## src/rtl/rail_switch_seq.sv

```systemverilog
// Power-gating rail switch sequencer: ramps switch banks on and off one step at a time, then waits for rail-good.
// Optional ON-state rail monitor enabled by defining RAIL_SWITCH_SEQ_MON_EN.
module rail_switch_seq #(
  parameter int NBANK       = 8,
  parameter int STEP_CYC    = 4,
  parameter int TIMEOUT_CYC = 64
) (
  input  logic             CLK,
  input  logic             RST,
  input  logic             PWR_REQ,
  input  logic             RAIL_OK,
  output logic [NBANK-1:0] SW,
  output logic             PWR_ACK,
  output logic             BUSY,
  output logic             FAULT
);

  localparam int TMAX = (STEP_CYC > TIMEOUT_CYC) ? STEP_CYC : TIMEOUT_CYC;
  localparam int TW   = (TMAX > 1) ? $clog2(TMAX) : 1;
  localparam logic [TW-1:0] STEP_LAST    = TW'(STEP_CYC - 1);
  localparam logic [TW-1:0] TIMEOUT_LAST = TW'(TIMEOUT_CYC - 1);

  typedef enum logic [2:0] {
    S_OFF, S_RAMP_UP, S_SETTLE, S_ON, S_RAMP_DN, S_FLT
  } state_t;

  state_t           r_state, w_stateNxt;
  logic [NBANK-1:0] r_sw, w_swNxt;
  logic [TW-1:0]    r_timer, w_timerNxt;
  logic             r_sync1, r_sync2;
  logic             r_ack, r_busy, r_fault;
  logic             w_ackNxt, w_busyNxt, w_faultNxt;
  logic             w_railOk;
  logic             w_stepDone;

  assign w_railOk   = r_sync2;
  assign w_stepDone = (r_timer == STEP_LAST);

`ifdef RAIL_SWITCH_SEQ_MON_EN
  logic r_monLow;

  always_ff @(posedge CLK) begin
    if (RST) r_monLow <= 1'b0;
    else     r_monLow <= (r_state == S_ON) && !w_railOk;
  end
`endif

  always_ff @(posedge CLK) begin
    if (RST) begin
      r_state <= S_OFF;
      r_sw    <= '0;
      r_timer <= '0;
      r_sync1 <= 1'b0;
      r_sync2 <= 1'b0;
      r_ack   <= 1'b0;
      r_busy  <= 1'b0;
      r_fault <= 1'b0;
    end else begin
      r_state <= w_stateNxt;
      r_sw    <= w_swNxt;
      r_timer <= w_timerNxt;
      r_sync1 <= RAIL_OK;
      r_sync2 <= r_sync1;
      r_ack   <= w_ackNxt;
      r_busy  <= w_busyNxt;
      r_fault <= w_faultNxt;
    end
  end

  // A PWR_REQ direction change is tested before timer expiry so it always wins.
  always_comb begin
    w_stateNxt = r_state;
    w_swNxt    = r_sw;
    w_timerNxt = r_timer + 1'b1;
    unique case (r_state)
      S_OFF: begin
        w_timerNxt = '0;
        if (PWR_REQ) begin
          w_stateNxt = S_RAMP_UP;
          w_swNxt    = NBANK'(1);
        end
      end
      S_RAMP_UP: begin
        if (!PWR_REQ) begin
          w_stateNxt = S_RAMP_DN;
          w_timerNxt = '0;
        end else if (w_stepDone) begin
          w_timerNxt = '0;
          if (&r_sw) w_stateNxt = S_SETTLE;
          else       w_swNxt    = r_sw | (r_sw + NBANK'(1));
        end
      end
      S_SETTLE: begin
        if (!PWR_REQ) begin
          w_stateNxt = S_RAMP_DN;
          w_timerNxt = '0;
        end else if (w_railOk) begin
          w_stateNxt = S_ON;
          w_timerNxt = '0;
        end else if (r_timer == TIMEOUT_LAST) begin
          w_stateNxt = S_FLT;
          w_swNxt    = '0;
          w_timerNxt = '0;
        end
      end
      S_ON: begin
        w_timerNxt = '0;
        if (!PWR_REQ) begin
          w_stateNxt = S_RAMP_DN;
        end
`ifdef RAIL_SWITCH_SEQ_MON_EN
        else if (!w_railOk && r_monLow) begin
          w_stateNxt = S_FLT;
          w_swNxt    = '0;
        end
`endif
      end
      S_RAMP_DN: begin
        if (PWR_REQ) begin
          w_stateNxt = S_RAMP_UP;
          w_timerNxt = '0;
        end else if (w_stepDone) begin
          w_timerNxt = '0;
          w_swNxt    = r_sw >> 1;
          if ((r_sw >> 1) == '0) w_stateNxt = S_OFF;
        end
      end
      S_FLT: begin
        w_swNxt    = '0;
        w_timerNxt = '0;
        if (!PWR_REQ) w_stateNxt = S_OFF;
      end
      default: begin
        w_stateNxt = S_OFF;
        w_swNxt    = '0;
        w_timerNxt = '0;
      end
    endcase
  end

  always_comb begin
    w_ackNxt   = (w_stateNxt == S_ON);
    w_busyNxt  = (w_stateNxt == S_RAMP_UP) || (w_stateNxt == S_SETTLE) ||
                 (w_stateNxt == S_RAMP_DN);
    w_faultNxt = (w_stateNxt == S_FLT);
  end

  assign SW      = r_sw;
  assign PWR_ACK = r_ack;
  assign BUSY    = r_busy;
  assign FAULT   = r_fault;

endmodule

```

## config.mk

```make
export PLATFORM = asap7
export DESIGN_NAME = rail_switch_seq
export DESIGN_NICKNAME = d
export VERILOG_FILES = /design/src/rtl/rail_switch_seq.sv
export SDC_FILE = /design/constraint.sdc
export NUM_CORES = 1
export LEC_CHECK = 0
export BUFFER_PORTS_ARGS = -buffer_cell BUFx2_ASAP7_75t_R
export CELL_PAD_IN_SITES_DETAIL_PLACEMENT = 1
export CELL_PAD_IN_SITES_GLOBAL_PLACEMENT = 1
export CORE_ASPECT_RATIO = 0.8
export CORE_MARGIN = 1
export CORE_UTILIZATION = 49
export CORNER = TC
export DETAILED_ROUTE_END_ITERATION = 12
export GPL_ROUTABILITY_DRIVEN = 0
export PLACE_DENSITY = 0.84
export SYNTH_ARGS = -nofsm -noshare
export SYNTH_HDL_FRONTEND = slang
export SYNTH_SLANG_ARGS = --single-unit
```

## constraint.sdc

```tcl
# times in ps, capacitances in fF
create_clock -name CLK -period 516 [get_ports CLK]
set_clock_uncertainty 15 [all_clocks]
set_input_delay 51.6 -clock CLK [delete_from_list [all_inputs] [get_ports CLK]]
set_output_delay 51.6 -clock CLK [all_outputs]
set_load 5 [all_outputs]
```

## Word level (Yosys, flattened, before mapping)

Index checks and enable logic that the tools add are counted.
W data, S select, Z words.

| storage, ports and cells | value |
|---|---|
| input bits | 4 |
| register bits after elaboration | 22 |

| cells by class | value |
|---|---|
| $add $sub $neg | 2 |
| equality and inequality tests | 21 |
| muxes and demuxes | 30 |
| bitwise gates (word level) | 2 |
| reductions and logical operators | 6 |

Operator list:

| operator | number |
|---|---|
| $mux W8 | 9 |
| $pmux W8 S5 | 1 |
| $mux W3 | 12 |
| $mux W6 | 6 |
| $ne A2 B2 Y1 const B | 9 |
| $pmux W3 S6 | 1 |
| $pmux W6 S3 | 1 |
| $eq A3 B2 Y1 const B | 4 |
| $eq A3 B3 Y1 const B | 4 |
| $reduce_and A10 Y1 | 1 |
| $add A8 B1 Y8 const B | 1 |
| $logic_not A8 Y1 | 1 |
| $or A8 B8 Y8 | 1 |
| $reduce_and A8 Y1 | 1 |
| $add A6 B1 Y6 const B | 1 |
| $eq A3 B1 Y1 const B | 2 |
| $eq A6 B2 Y1 const B | 1 |
| $eq A6 B6 Y1 const B | 1 |
| $logic_not A3 Y1 | 1 |
| $logic_or A1 B1 Y1 | 2 |
| $not A1 Y1 | 1 |

## Longest topological paths before layout

Gate-level depths: netlist of run 1.

| depth | value |
|---|---|
| depth after elaboration | 8 |
| gate-level depth with buffers | 7 |
| gate-level depth less buffers | 5 |

## Worst setup path after synthesis of run 1

No wires, ideal clock.

| timing path | value |
|---|---|
| path type | flip-flop to flip-flop |
| from | register r_timer[0] |
| to | register r_busy (netlist: BUSY) |
| clock period less this slack | 282.7 ps |
| data arrival time | 246.7 ps |
| library setup time | 21.1 ps |
| stages on the path, launching flop included | 6 |
| slack | 233.3 ps |
| cells stage by stage | DFFHQNx1 OR5x1 OR5x1 AND3x1 OR4x1 OAI21x1 |

| between the ends | value |
|---|---|
| cells in the longest elaborated chain, start to end | 8 |
| elaborated cells on any way between the ends | 15 |
| those cells by class | eq/ne: 5; mux: 8; reduce/logical: 2 |

Ends and longest elaborated chain:

| what | RTL line | text |
|---|---|---|
| start: declaration | 29 | `logic [TW-1:0] r_timer, w_timerNxt;` |
| start signal: assignment | 61 | `r_timer <= w_timerNxt;` |
| $eq A6 B6 Y1 | 100 | `end else if (r_timer == TIMEOUT_LAST) begin` |
| $mux W3 | 100 |  |
| $mux W3 | 97 | `end else if (w_railOk) begin` |
| $mux W3 | 94 | `if (!PWR_REQ) begin` |
| $pmux W3 S6 (*) | 75 | `unique case (r_state)` |
| $eq A3 B1 Y1 / $eq A3 B2 Y1 (equally long branches) | 143 | `w_busyNxt = (w_stateNxt == S_RAMP_UP) \|\| (w_stateNxt == S_SETTLE) \|\|` |
| $logic_or A1 B1 Y1 | 143 |  |
| $logic_or A1 B1 Y1 (*) | 143 |  |
| end signal: assignment | 65 | `r_busy <= w_busyNxt;` |
| end: declaration | 31 | `logic r_ack, r_busy, r_fault;` |

Every way passes the cells marked *; elsewhere a longest branch is shown, timed or not.
A chain may end at the register's enable or synchronous reset.

## Worst setup path in the final report of run 1

| timing path | value |
|---|---|
| from | register r_state[2] |
| to | register r_sw[6] (netlist: SW[6]) |

| between the ends | value |
|---|---|
| cells in the longest elaborated chain, start to end | 3 |
| elaborated cells on any way between the ends | 17 |
| those cells by class | eq/ne: 13; mux: 1; bitwise: 1; reduce/logical: 2 |

Ends and longest elaborated chain:

| what | RTL line | text |
|---|---|---|
| start: declaration | 27 | `state_t r_state, w_stateNxt;` |
| start signal: assignment | 59 | `r_state <= w_stateNxt;` |
| $eq A3 B2 Y1 (tied with other cells) | 75 |  |
| $ne A2 B2 Y1 (no line) / $not A1 Y1 (equally long branches) | - |  |
| $reduce_and A10 Y1 (no line) | - |  |
| end signal: assignment | 60 | `r_sw <= w_swNxt;` |
| end: declaration | 28 | `logic [NBANK-1:0] r_sw, w_swNxt;` |

Several ways; a longest one is shown, not always the timed one.

==> out/metrics.yaml, run 1 <==
stdcell_count: 194
die_y_microns: 7.42
outcome: "finished clean"
die_w_microns: 8.77
grt_pass1_vias: 1274
cts-root-buf: "BUFx2"
num_rows: 19
nets: 161
numPortBuffers: 14
num_vias: 1323
grt_max_degree: 17
cts_setup_buffers: 0
worstPathRequired_ps: 541
slew_violations: 0
max-clock-path-buffers: 2
endpoint_kind: "flip-flop"
start_util: 0.523
firstDrtPassIters: 3
synth_cell_types: 27
regArea_sq_um: 6.42
clkLatencyLatePin_ps: 48
cap_violations: 0
final_hold_viol_count: 0
rsz0062_at_grt: "false"
drc: 0
placed_area_sq_um: 19.7
ys_seq_area_frac: 0.357
cts_resized: 0
min_period_over_period: 0.622
pre_cts_ws_ps: 197
cts_made_buffers: 3
core_sq_um: 34.4
track_usage: 0.0688
cts_sinks: 22
ios: 15
setup_viol: 0
fillers: 261
hp-class: "input pin to flip-flop"
max_clock_freq_mhz: 3120
clk_pin_slew_ps: 37
die-area_sq_um: 65.1
power.leakage_uw: 0.0174
wirelength_microns: 349
power_density_mw_per_mm2: 4480
criticalPathCategory: "flip-flop to flip-flop"
syn-num-nets: 147
p_total_uw: 89.9
drive_gt1_frac: 0.340
yosysWarnings: 1
final_area_sq_um: 20.1
dpl.hpwl_microns: 275
syn_inst: 143
finalSetupTns_ps: 0
areaGrowthSynthToFinish_pct: 11.7
place_inst: 189
period_needed_ps: 321
cp.arrival_ps: 346
grt_pass1_wl_microns: 577
tightest_slew_ps: 117
syn_area_per_cell_sq_um: 0.126
multiInputGateArea_sq_um: 10.3
fin_ws_ps: 195
start_kind: "flip-flop"
rrSetupSlack_ps: 195
diodes: 0
ir_worst_vdd_mv: 1.23
overflow: 0
cts_tree: "built"
path_max_fanout: 16
ys_ff_latch: 22
detail-route-antenna-nets: 0
synthesis.area_sq_um: 18.0
wire_per_inst_microns: 1.80
vias_per_cell: 6.82
slew_headroom: 0.634
drtIter0Drc: 28
h-tree-depth: 1
-- layer usage --
| metal | global-route usage | up-vias | wire length (microns) | part of all wire |
|---|---|---|---|---|
| M4 | 0.0257 | 9 | 33 | 0.095 |
| M1 | - | 534 | - | - |
| M2 | 0.168 | 712 | 149 | 0.43 |
| M7 | 0 | - | 0 | 0 |
| M5 | 0.00651 | 0 | 2 | 0.0057 |
| M6 | 0 | 0 | 0 | 0 |
| M3 | 0.133 | 68 | 163 | 0.47 |
-- path summary, 6_finish.rpt --
| kind | startpoint | to | depth (start not counted) |
|---|---|---|---|
| hold reg to reg | r_sync1$_SDFF_PP0_ | r_sync2$_SDFF_PP0_ | 1 |
| hold / removal | RST | SW[1]$_SDFFE_PP0P_ | 2 |
| setup reg to reg | r_state[2]$_SDFF_PP0_ | SW[6]$_SDFFE_PP0P_ | 5 |
| setup / recovery | r_state[2]$_SDFF_PP0_ | SW[6]$_SDFFE_PP0P_ | 5 |
-- metrics by stage --
stage | hold slack, ps | util
CTS | 4.74 | 0.584
global placement | 34.3 | 0.573
finish | 5.21 | 0.584
detailed placement | 35.3 | 0.573
global route | 3.25 | 0.584
floorplan | 33.6 | -
-- sequential cells by signal, summed over array words and instances, names as in the netlist --
| name | flops |
|---|---|
| r_sync2 | 1 |
| BUSY | 1 |
| r_state | 3 |
| SW | 8 |
| r_timer | 6 |
| PWR_ACK | 1 |
| FAULT | 1 |
| r_sync1 | 1 |
-- cell usage after synthesis --
library cell	number	area [sq um]
OA33x2	2	0.292
AOI211x1	5	0.875
OA211x2	5	0.583
OR5x1	3	0.350
AND2x2	12	1.05
OAI22x1	2	0.292
AO32x1	5	0.583
AOI21x1	1	0.117
AND3x1	8	0.700
OR3x1	8	0.700
NOR2x1	8	0.700
NAND2x1	7	0.612
OR4x1	3	0.306
OR2x2	3	0.262
NAND3x1	1	0.160
OA21x2	7	0.714
OAI21x1	4	0.467
AO21x1	4	0.350
INVx1	18	0.787
DFFHQNx1	22	6.42
BUFx2	6	0.437
AOI22x1	1	0.146
NOR3x1	1	0.160
XOR2x2	3	0.481
AND4x2	1	0.117
AND4x1	2	0.204
OR2x4	1	0.117
-- timing repair --
| action | 4_1_cts | 5_1_grt |
|---|---|---|
| endpoints found under the setup margin | 0 | 0 |
| hold endpoints to repair | 1 | 0 |
| hold buffers | 1 | 0 |
-- critical path, stage by stage (launching register included) --
cell      delay [ps]
DFFHQNx1         107
INVx1             43
OR5x1             68
OA33x2            44
INVx1             10
AO32x1            24
-- power breakdown --
group          leakage, uW  switching, uW  total (uW)  internal [uW]
Sequential         0.00487           1.88        53.1           51.2
Clock             0.000341           15.3        24.9           9.55
Combinational       0.0122           6.72        11.9           5.19
-- cell families (layout without fill, tap and decap cells) --
family                    Yosys count  in the layout  synth area share
DFF                                22             22             0.357
buffers and inverters              24             37            0.0681
and+or+nand+nor                    58             58             0.303
AOI/OAI and AO/OA                  36             36             0.246
xor gates and xnor gates            3              3            0.0268
-- layout by cell type (no fill, tap or decap), types with 3 or more instances in the layout --
cell type,n
OR2x2,3
AO32x1,5
DFFHQNx1,22
NOR2x1,8
OR4x1,3
BUFx2,18
AO21x1,4
OA211x2,5
OA21x2,7
XOR2x2,3
OAI21x1,4
INVx1,18
AOI211x1,5
AND2x2,12
OR3x1,8
OR5x1,3
NAND2x1,7
AND3x1,8
-- final cells by class --
type | instances | share of cell area
clock buffer | 4 | 0.0167
inverter | 18 | 0.0392
timing repair buffer | 15 | 0.0545
sequential | 22 | 0.320
tap | 38 | 0.0552
multi-input combinational | 97 | 0.515
(Power assumes the default switching activity.)
==> inputs of run 2 (changes only) <==
- CORE_UTILIZATION: 49 -> 41
- PLACE_DENSITY: 0.84 -> 0.75
- clock period: 516 -> 260 ps (I/O delays scaled with it)
==> out/metrics.yaml, run 2 (synthesis results as in run 1) <==
cts-root-buf: "BUFx2"  # unchanged
hp-class: "input pin to flip-flop"  # unchanged
drive_gt1_frac: 0.479  # was 0.340
numPortBuffers: 14  # unchanged
slew_headroom: 0.824  # was 0.634
clkLatencyLatePin_ps: 49  # was 48 ps
cpLargestDelayFamily: "compound AO/OA/AOI/OAI gates"  # was flip-flops
wire_per_inst_microns: 1.74  # was 1.80 microns
setup_viol: 9  # was 0
grt_pass1_vias: 1430  # was 1274
vias_per_cell: 6.47  # was 6.82
tightest_slew_ps: 56.4  # was 117 ps
dpl.hpwl_microns: 320  # was 275 microns
max-clock-path-buffers: 2  # unchanged
cts_made_buffers: 3  # unchanged
cts_tree: "built"  # unchanged
final_cell_mix: "BUFx3 (32), BUFx2 (22), DFFHQNx1 (21), INVx1 (17), AND2x2 (12)"  # was DFFHQNx1 (22), INVx1 (18), BUFx2 (18), AND2x2 (12)
p_total_uw: 178  # was 89.9 uW
cp.arrival_ps: 294  # was 346 ps
worstPathRequired_ps: 283  # was 541 ps
start_util: 0.432  # was 0.523
ios: 15  # unchanged
start_kind: "flip-flop"  # unchanged
num_rows: 21  # was 19
firstDrtPassIters: 2  # was 3
final_area_sq_um: 23.4  # was 20.1 sq um
layout_commonest_cell: "BUFx3"  # was DFFHQNx1
core_sq_um: 41.6  # was 34.4 sq um
areaGrowthSynthToFinish_pct: 30.2  # was 11.7%
h-tree-depth: 1  # unchanged
clkPwrFrac: 0.235  # was 0.276
intPower_uw: 129  # was 66.0 uW
outcome: "finished with violations"  # was finished clean
comb_power_share: 0.186  # was 0.133
clk_pin_slew_ps: 37  # about the same
largest_reg_flops: 8  # unchanged
cap_violations: 0  # unchanged
crit_buf_inv: 1  # was 2
grt_pass1_wl_microns: 670  # was 577 microns
pwr-share-seq: 0.579  # was 0.591
nets: 198  # was 161
pre_cts_ws_ps: -14.8  # was 197 ps
drtIter0Drc: 3  # was 28
max_clock_freq_mhz: 3680  # was 3120 MHz
cts_sinks: 22  # unchanged
num_vias: 1514  # was 1323
slew_violations: 0  # unchanged
detail-route-antenna-nets: 0  # unchanged
slowest_delay_ps: 82  # was 107 ps
rrSetupSlack_ps: -12  # was 195 ps
placed_area_sq_um: 22.6  # was 19.7 sq um
min_period_over_period: 1.05  # was 0.622
power_density_mw_per_mm2: 7590  # was 4480 mW/mm^2
die_w_microns: 9.40  # was 8.77 microns
grt_max_degree: 14  # was 17
path_max_fanout: 6  # was 16
drc: 0  # unchanged
fin_ws_ps: -11.8  # was 195 ps
ir_worst_vdd_mv: 2.13  # was 1.23 mV
die-area_sq_um: 74.5  # was 65.1 sq um
crit_top_cell: "AO21x1"  # was INVx1
cp_slowest_cell: "DFFHQNx2"  # was DFFHQNx1
criticalPathCategory: "flip-flop to flip-flop"  # unchanged
final_hold_viol_count: 0  # unchanged
endpoint_kind: "flip-flop"  # unchanged
diodes: 0  # unchanged
failed_checks: "negative setup slack"
switching_share: 0.273  # was 0.266
overflow: 0  # unchanged
die_y_microns: 7.92  # was 7.42 microns
power.leakage_uw: 0.0238  # was 0.0174 uW
worstPathCellList: "AO21x1, OA211x2, AOI22x1, BUFx3, AO21x1, AND2x2"  # was INVx1, OR5x1, OA33x2, INVx1, AO32x1
period_needed_ps: 272  # was 321 ps
p_switching_uw: 48.5  # was 23.9 uW
wirelength_microns: 408  # was 349 microns
track_usage: 0.0732  # was 0.0688
rsz0062_at_grt: "true"  # was false
==> run 2: repair_timing <==
action / in CTS / in global routing
endpoints found under the hold margin: 6 / 0
endpoints found under the setup margin: 11 / 17
resized for setup: 1 / 2
setup buffers: 1 / 1
hold buffers: 5 / 0
pin swaps: 5 / 8
==> run 2: final timing paths <==
check / from / endpoint / cells past startpoint
setup / recovery: r_state[1]$_SDFF_PP0_ / SW[7]$_SDFFE_PP0P_ / 6
setup reg to reg: r_state[1]$_SDFF_PP0_ / SW[7]$_SDFFE_PP0P_ / 6
hold reg to reg: r_sync1$_SDFF_PP0_ / r_sync2$_SDFF_PP0_ / 1
hold / removal: RST / BUSY$_SDFF_PP0_ / 4
==> run 2: stage by stage <==
stage,TNS (ps),utilization,std cells,hold slack (ps)
2_1_floorplan,-166,-,143,17.0
5_1_grt,-146,0.562,234,5.65
6_report,-75.0,0.562,234,5.49
3_3_place_gp,-46.4,0.542,224,34.0
3_5_place_dp,-73.5,0.542,224,34.0
4_1_cts,-78.3,0.559,233,5.05
==> run 2: final cells by class <==
type / count / area, sq um
Inverter: 18 / 0.802
Fill cell: 307 / 18.2
Multi-Input combinational cell: 97 / 10.4
Tap cell: 42 / 1.22
Clock buffer: 3 / 0.219
Timing Repair Buffer: 52 / 4.33
Sequential cell: 22 / 6.43
==> run 2: power groups by stage <==
stage,Sequential [uW],Combinational (uW),Clock [uW]
floorplan,108,21.1,0
global placement,107,30.5,0
detailed placement,107,30.9,0
CTS,103,33.0,42.1
global route,103,34.5,44.8
finish,103,33.1,41.7
==> run 2: worst register-to-register path: stages (launching register included) <==
cell and delay [ps]:
DFFHQNx2 82, AO21x1 31, OA211x2 41, AOI22x1 27
BUFx3 27, AO21x1 18, AND2x2 20
==> run 2: routing by layer <==
metal  vias to the layer above  GRT usage  routed length [microns]
M6                           0          0                        0
M1                         607          -                        -
M2                         818      0.179                      176
M3                          78      0.136                      185
M5                           0     0.0182                        7
M7                           -          0                        0
M4                          11     0.0237                       39
==> inputs of run 3 (changes only) <==
==> constraint.sdc (replaced) <==
# times in ps, capacitances in fF
create_clock -name CLK -period 260 [get_ports CLK]
set_clock_uncertainty 15 [all_clocks]
set_input_delay 39 -clock CLK [delete_from_list [all_inputs] [get_ports CLK]]
set_output_delay 39 -clock CLK [all_outputs]
set_load 5 [all_outputs]
==> out/metrics.yaml, run 3 (synthesis results as in run 1) <==
max_clock_freq_mhz: 3690  # was 3680 MHz
detail-route-antenna-nets: 0  # unchanged
cp.arrival_ps: 298  # was 294 ps
tightest_slew_ps: 55.6  # was 56.4 ps
grt_max_degree: 14  # unchanged
dpl.hpwl_microns: 333  # was 320 microns
endpoint_kind: "flip-flop"  # unchanged
outcome: "finished with violations"  # unchanged
clk_pin_slew_ps: 41  # was 37 ps
crit_buf_inv: 0  # was 1
areaGrowthSynthToFinish_pct: 30.9  # was 30.2%
wire_per_inst_microns: 1.80  # was 1.74 microns
drive_gt1_frac: 0.479  # about the same
period_needed_ps: 271  # was 272 ps
worstPathCellList: "OR5x1, OR3x1, AOI22x1, AND2x4, AO32x1"  # was AO21x1, OA211x2, AOI22x1, BUFx3, AO21x1, AND2x2
p_total_uw: 186  # was 178 uW
stdcell_count: 232  # was 234
rrSetupSlack_ps: -11  # was -12 ps
slew_headroom: 0.826  # was 0.824
cts-root-buf: "BUFx2"  # unchanged
setup_viol: 9  # unchanged
place_inst: 225  # was 224
drc: 0  # unchanged
cts_made_buffers: 3  # unchanged
overflow: 0  # unchanged
cap_violations: 0  # unchanged
nets: 195  # was 198
start_kind: "flip-flop"  # unchanged
cpLargestDelayFamily: "simple AND/OR/NAND/NOR gates"  # was compound AO/OA/AOI/OAI gates
wirelength_microns: 417  # was 408 microns
slowest_delay_ps: 65  # was 82 ps
numPortBuffers: 14  # unchanged
final_hold_viol_count: 0  # unchanged
min_period_over_period: 1.04  # was 1.05
die_y_microns: 7.92  # unchanged
ir_worst_vdd_mv: 2.35  # was 2.13 mV
diodes: 0  # unchanged
slew_violations: 0  # unchanged
die_w_microns: 9.40  # unchanged
core_sq_um: 41.6  # unchanged
firstDrtPassIters: 4  # was 2
vias_per_cell: 6.59  # was 6.47
failed_checks: "negative setup slack"  # unchanged
path_max_fanout: 6  # unchanged
track_usage: 0.0726  # was 0.0732
die-area_sq_um: 74.5  # unchanged
grt_pass1_vias: 1422  # was 1430
grt_pass1_wl_microns: 676  # was 670 microns
whs_ps: 5.28  # was 5.49 ps
power.leakage_uw: 0.0242  # was 0.0238 uW
final_cell_mix: "BUFx3 (30), DFFHQNx1 (21), BUFx2 (19), INVx1 (17), AND2x2 (11)"  # was BUFx3 (32), BUFx2 (22), DFFHQNx1 (21), INVx1 (17), AND2x2 (12)
clkLatencyLatePin_ps: 50  # was 49 ps
num_rows: 21  # unchanged
largest_reg_flops: 8  # unchanged
h-tree-depth: 1  # unchanged
fin_ws_ps: -11.2  # was -11.8 ps
layout_commonest_cell: "BUFx3"  # unchanged
post-route-util: 0.565  # was 0.562
criticalPathCategory: "flip-flop to flip-flop"  # unchanged
worstPathRequired_ps: 286  # was 283 ps
power_density_mw_per_mm2: 7910  # was 7590 mW/mm^2
num_vias: 1530  # was 1514
start_util: 0.432  # unchanged
drtIter0Drc: 22  # was 3
hp-class: "input pin to flip-flop"  # unchanged
max-clock-path-buffers: 2  # unchanged
cts_tree: "built"  # unchanged
cp_slowest_cell: "DFFHQNx1"  # was DFFHQNx2
ios: 15  # unchanged
cts_sinks: 22  # unchanged
rsz0062_at_grt: "true"  # unchanged
## run 3: cell count changes in the layout (fill, tap and decap cells not counted), moves of 2 or more
cell,before,now
BUFx2,22,19
BUFx3,32,30
BUFx6f,1,3
NOR2x1,8,6
NOR2x2,0,2
## run 3: area by class of cell
cell class / count / area, sq um
timing repair buffer: 49 / 4.23
inverter: 18 / 0.802
tap: 42 / 1.22
sequential: 22 / 6.43
fill: 313 / 18.1
clock buffer: 4 / 0.335
multi-input combinational: 97 / 10.5
## run 3: where the power goes
group	switching [uW]	internal [uW]	total, uW
registers	1.18	102	103
clock network	31.4	18.9	50.3
logic	17.7	15.3	33.0
total	50.3	136	186
## run 3: metal layers
metal	global-route usage	vias up	wire [microns]	share of wire
M7	0	-	0	0
M6	0	0	0	0
M5	0.0115	0	7	0.017
M4	0.0237	11	40	0.096
M3	0.135	92	183	0.44
M2	0.182	825	185	0.44
M1	-	602	-	-
## run 3: path summary, 6_finish.rpt
check                                           start                  to  cells after the start
worst max register to register  r_timer[3]$_SDFF_PP0_  SW[4]$_SDFFE_PP0P_                      5
worst min register to register     r_sync1$_SDFF_PP0_  r_sync2$_SDFF_PP0_                      1
worst min-delay path                          RAIL_OK  r_sync1$_SDFF_PP0_                      3
worst max-delay path            r_timer[3]$_SDFF_PP0_  SW[4]$_SDFFE_PP0P_                      5
## run 3: what timing repair did
action / in CTS / in global routing
pin swaps: 5 / 7
hold buffers: 2 / 0
endpoints found under the setup margin: 9 / 16
gates resized for setup: 0 / 8
setup buffers: 1 / 0
endpoints found under the hold margin: 4 / 0
## run 3: worst register-to-register path, stage delays in order (launching register included)
cell and delay (ps):
DFFHQNx1 65, OR5x1 54, OR3x1 38, AOI22x1 34, AND2x4 31, AO32x1 25
## run 3: through the flow
stage | setup WS [ps] | instance area, sq um | setup TNS (ps)
after floorplan | -22.3 | 18.0 | -166
after global placement | -8.95 | 22.6 | -45.5
after detailed placement | -14.1 | 22.6 | -73.6
after CTS | -13.4 | 23.2 | -83.8
after global routing | -18.4 | 23.5 | -141
final | -11.2 | 23.5 | -68.3
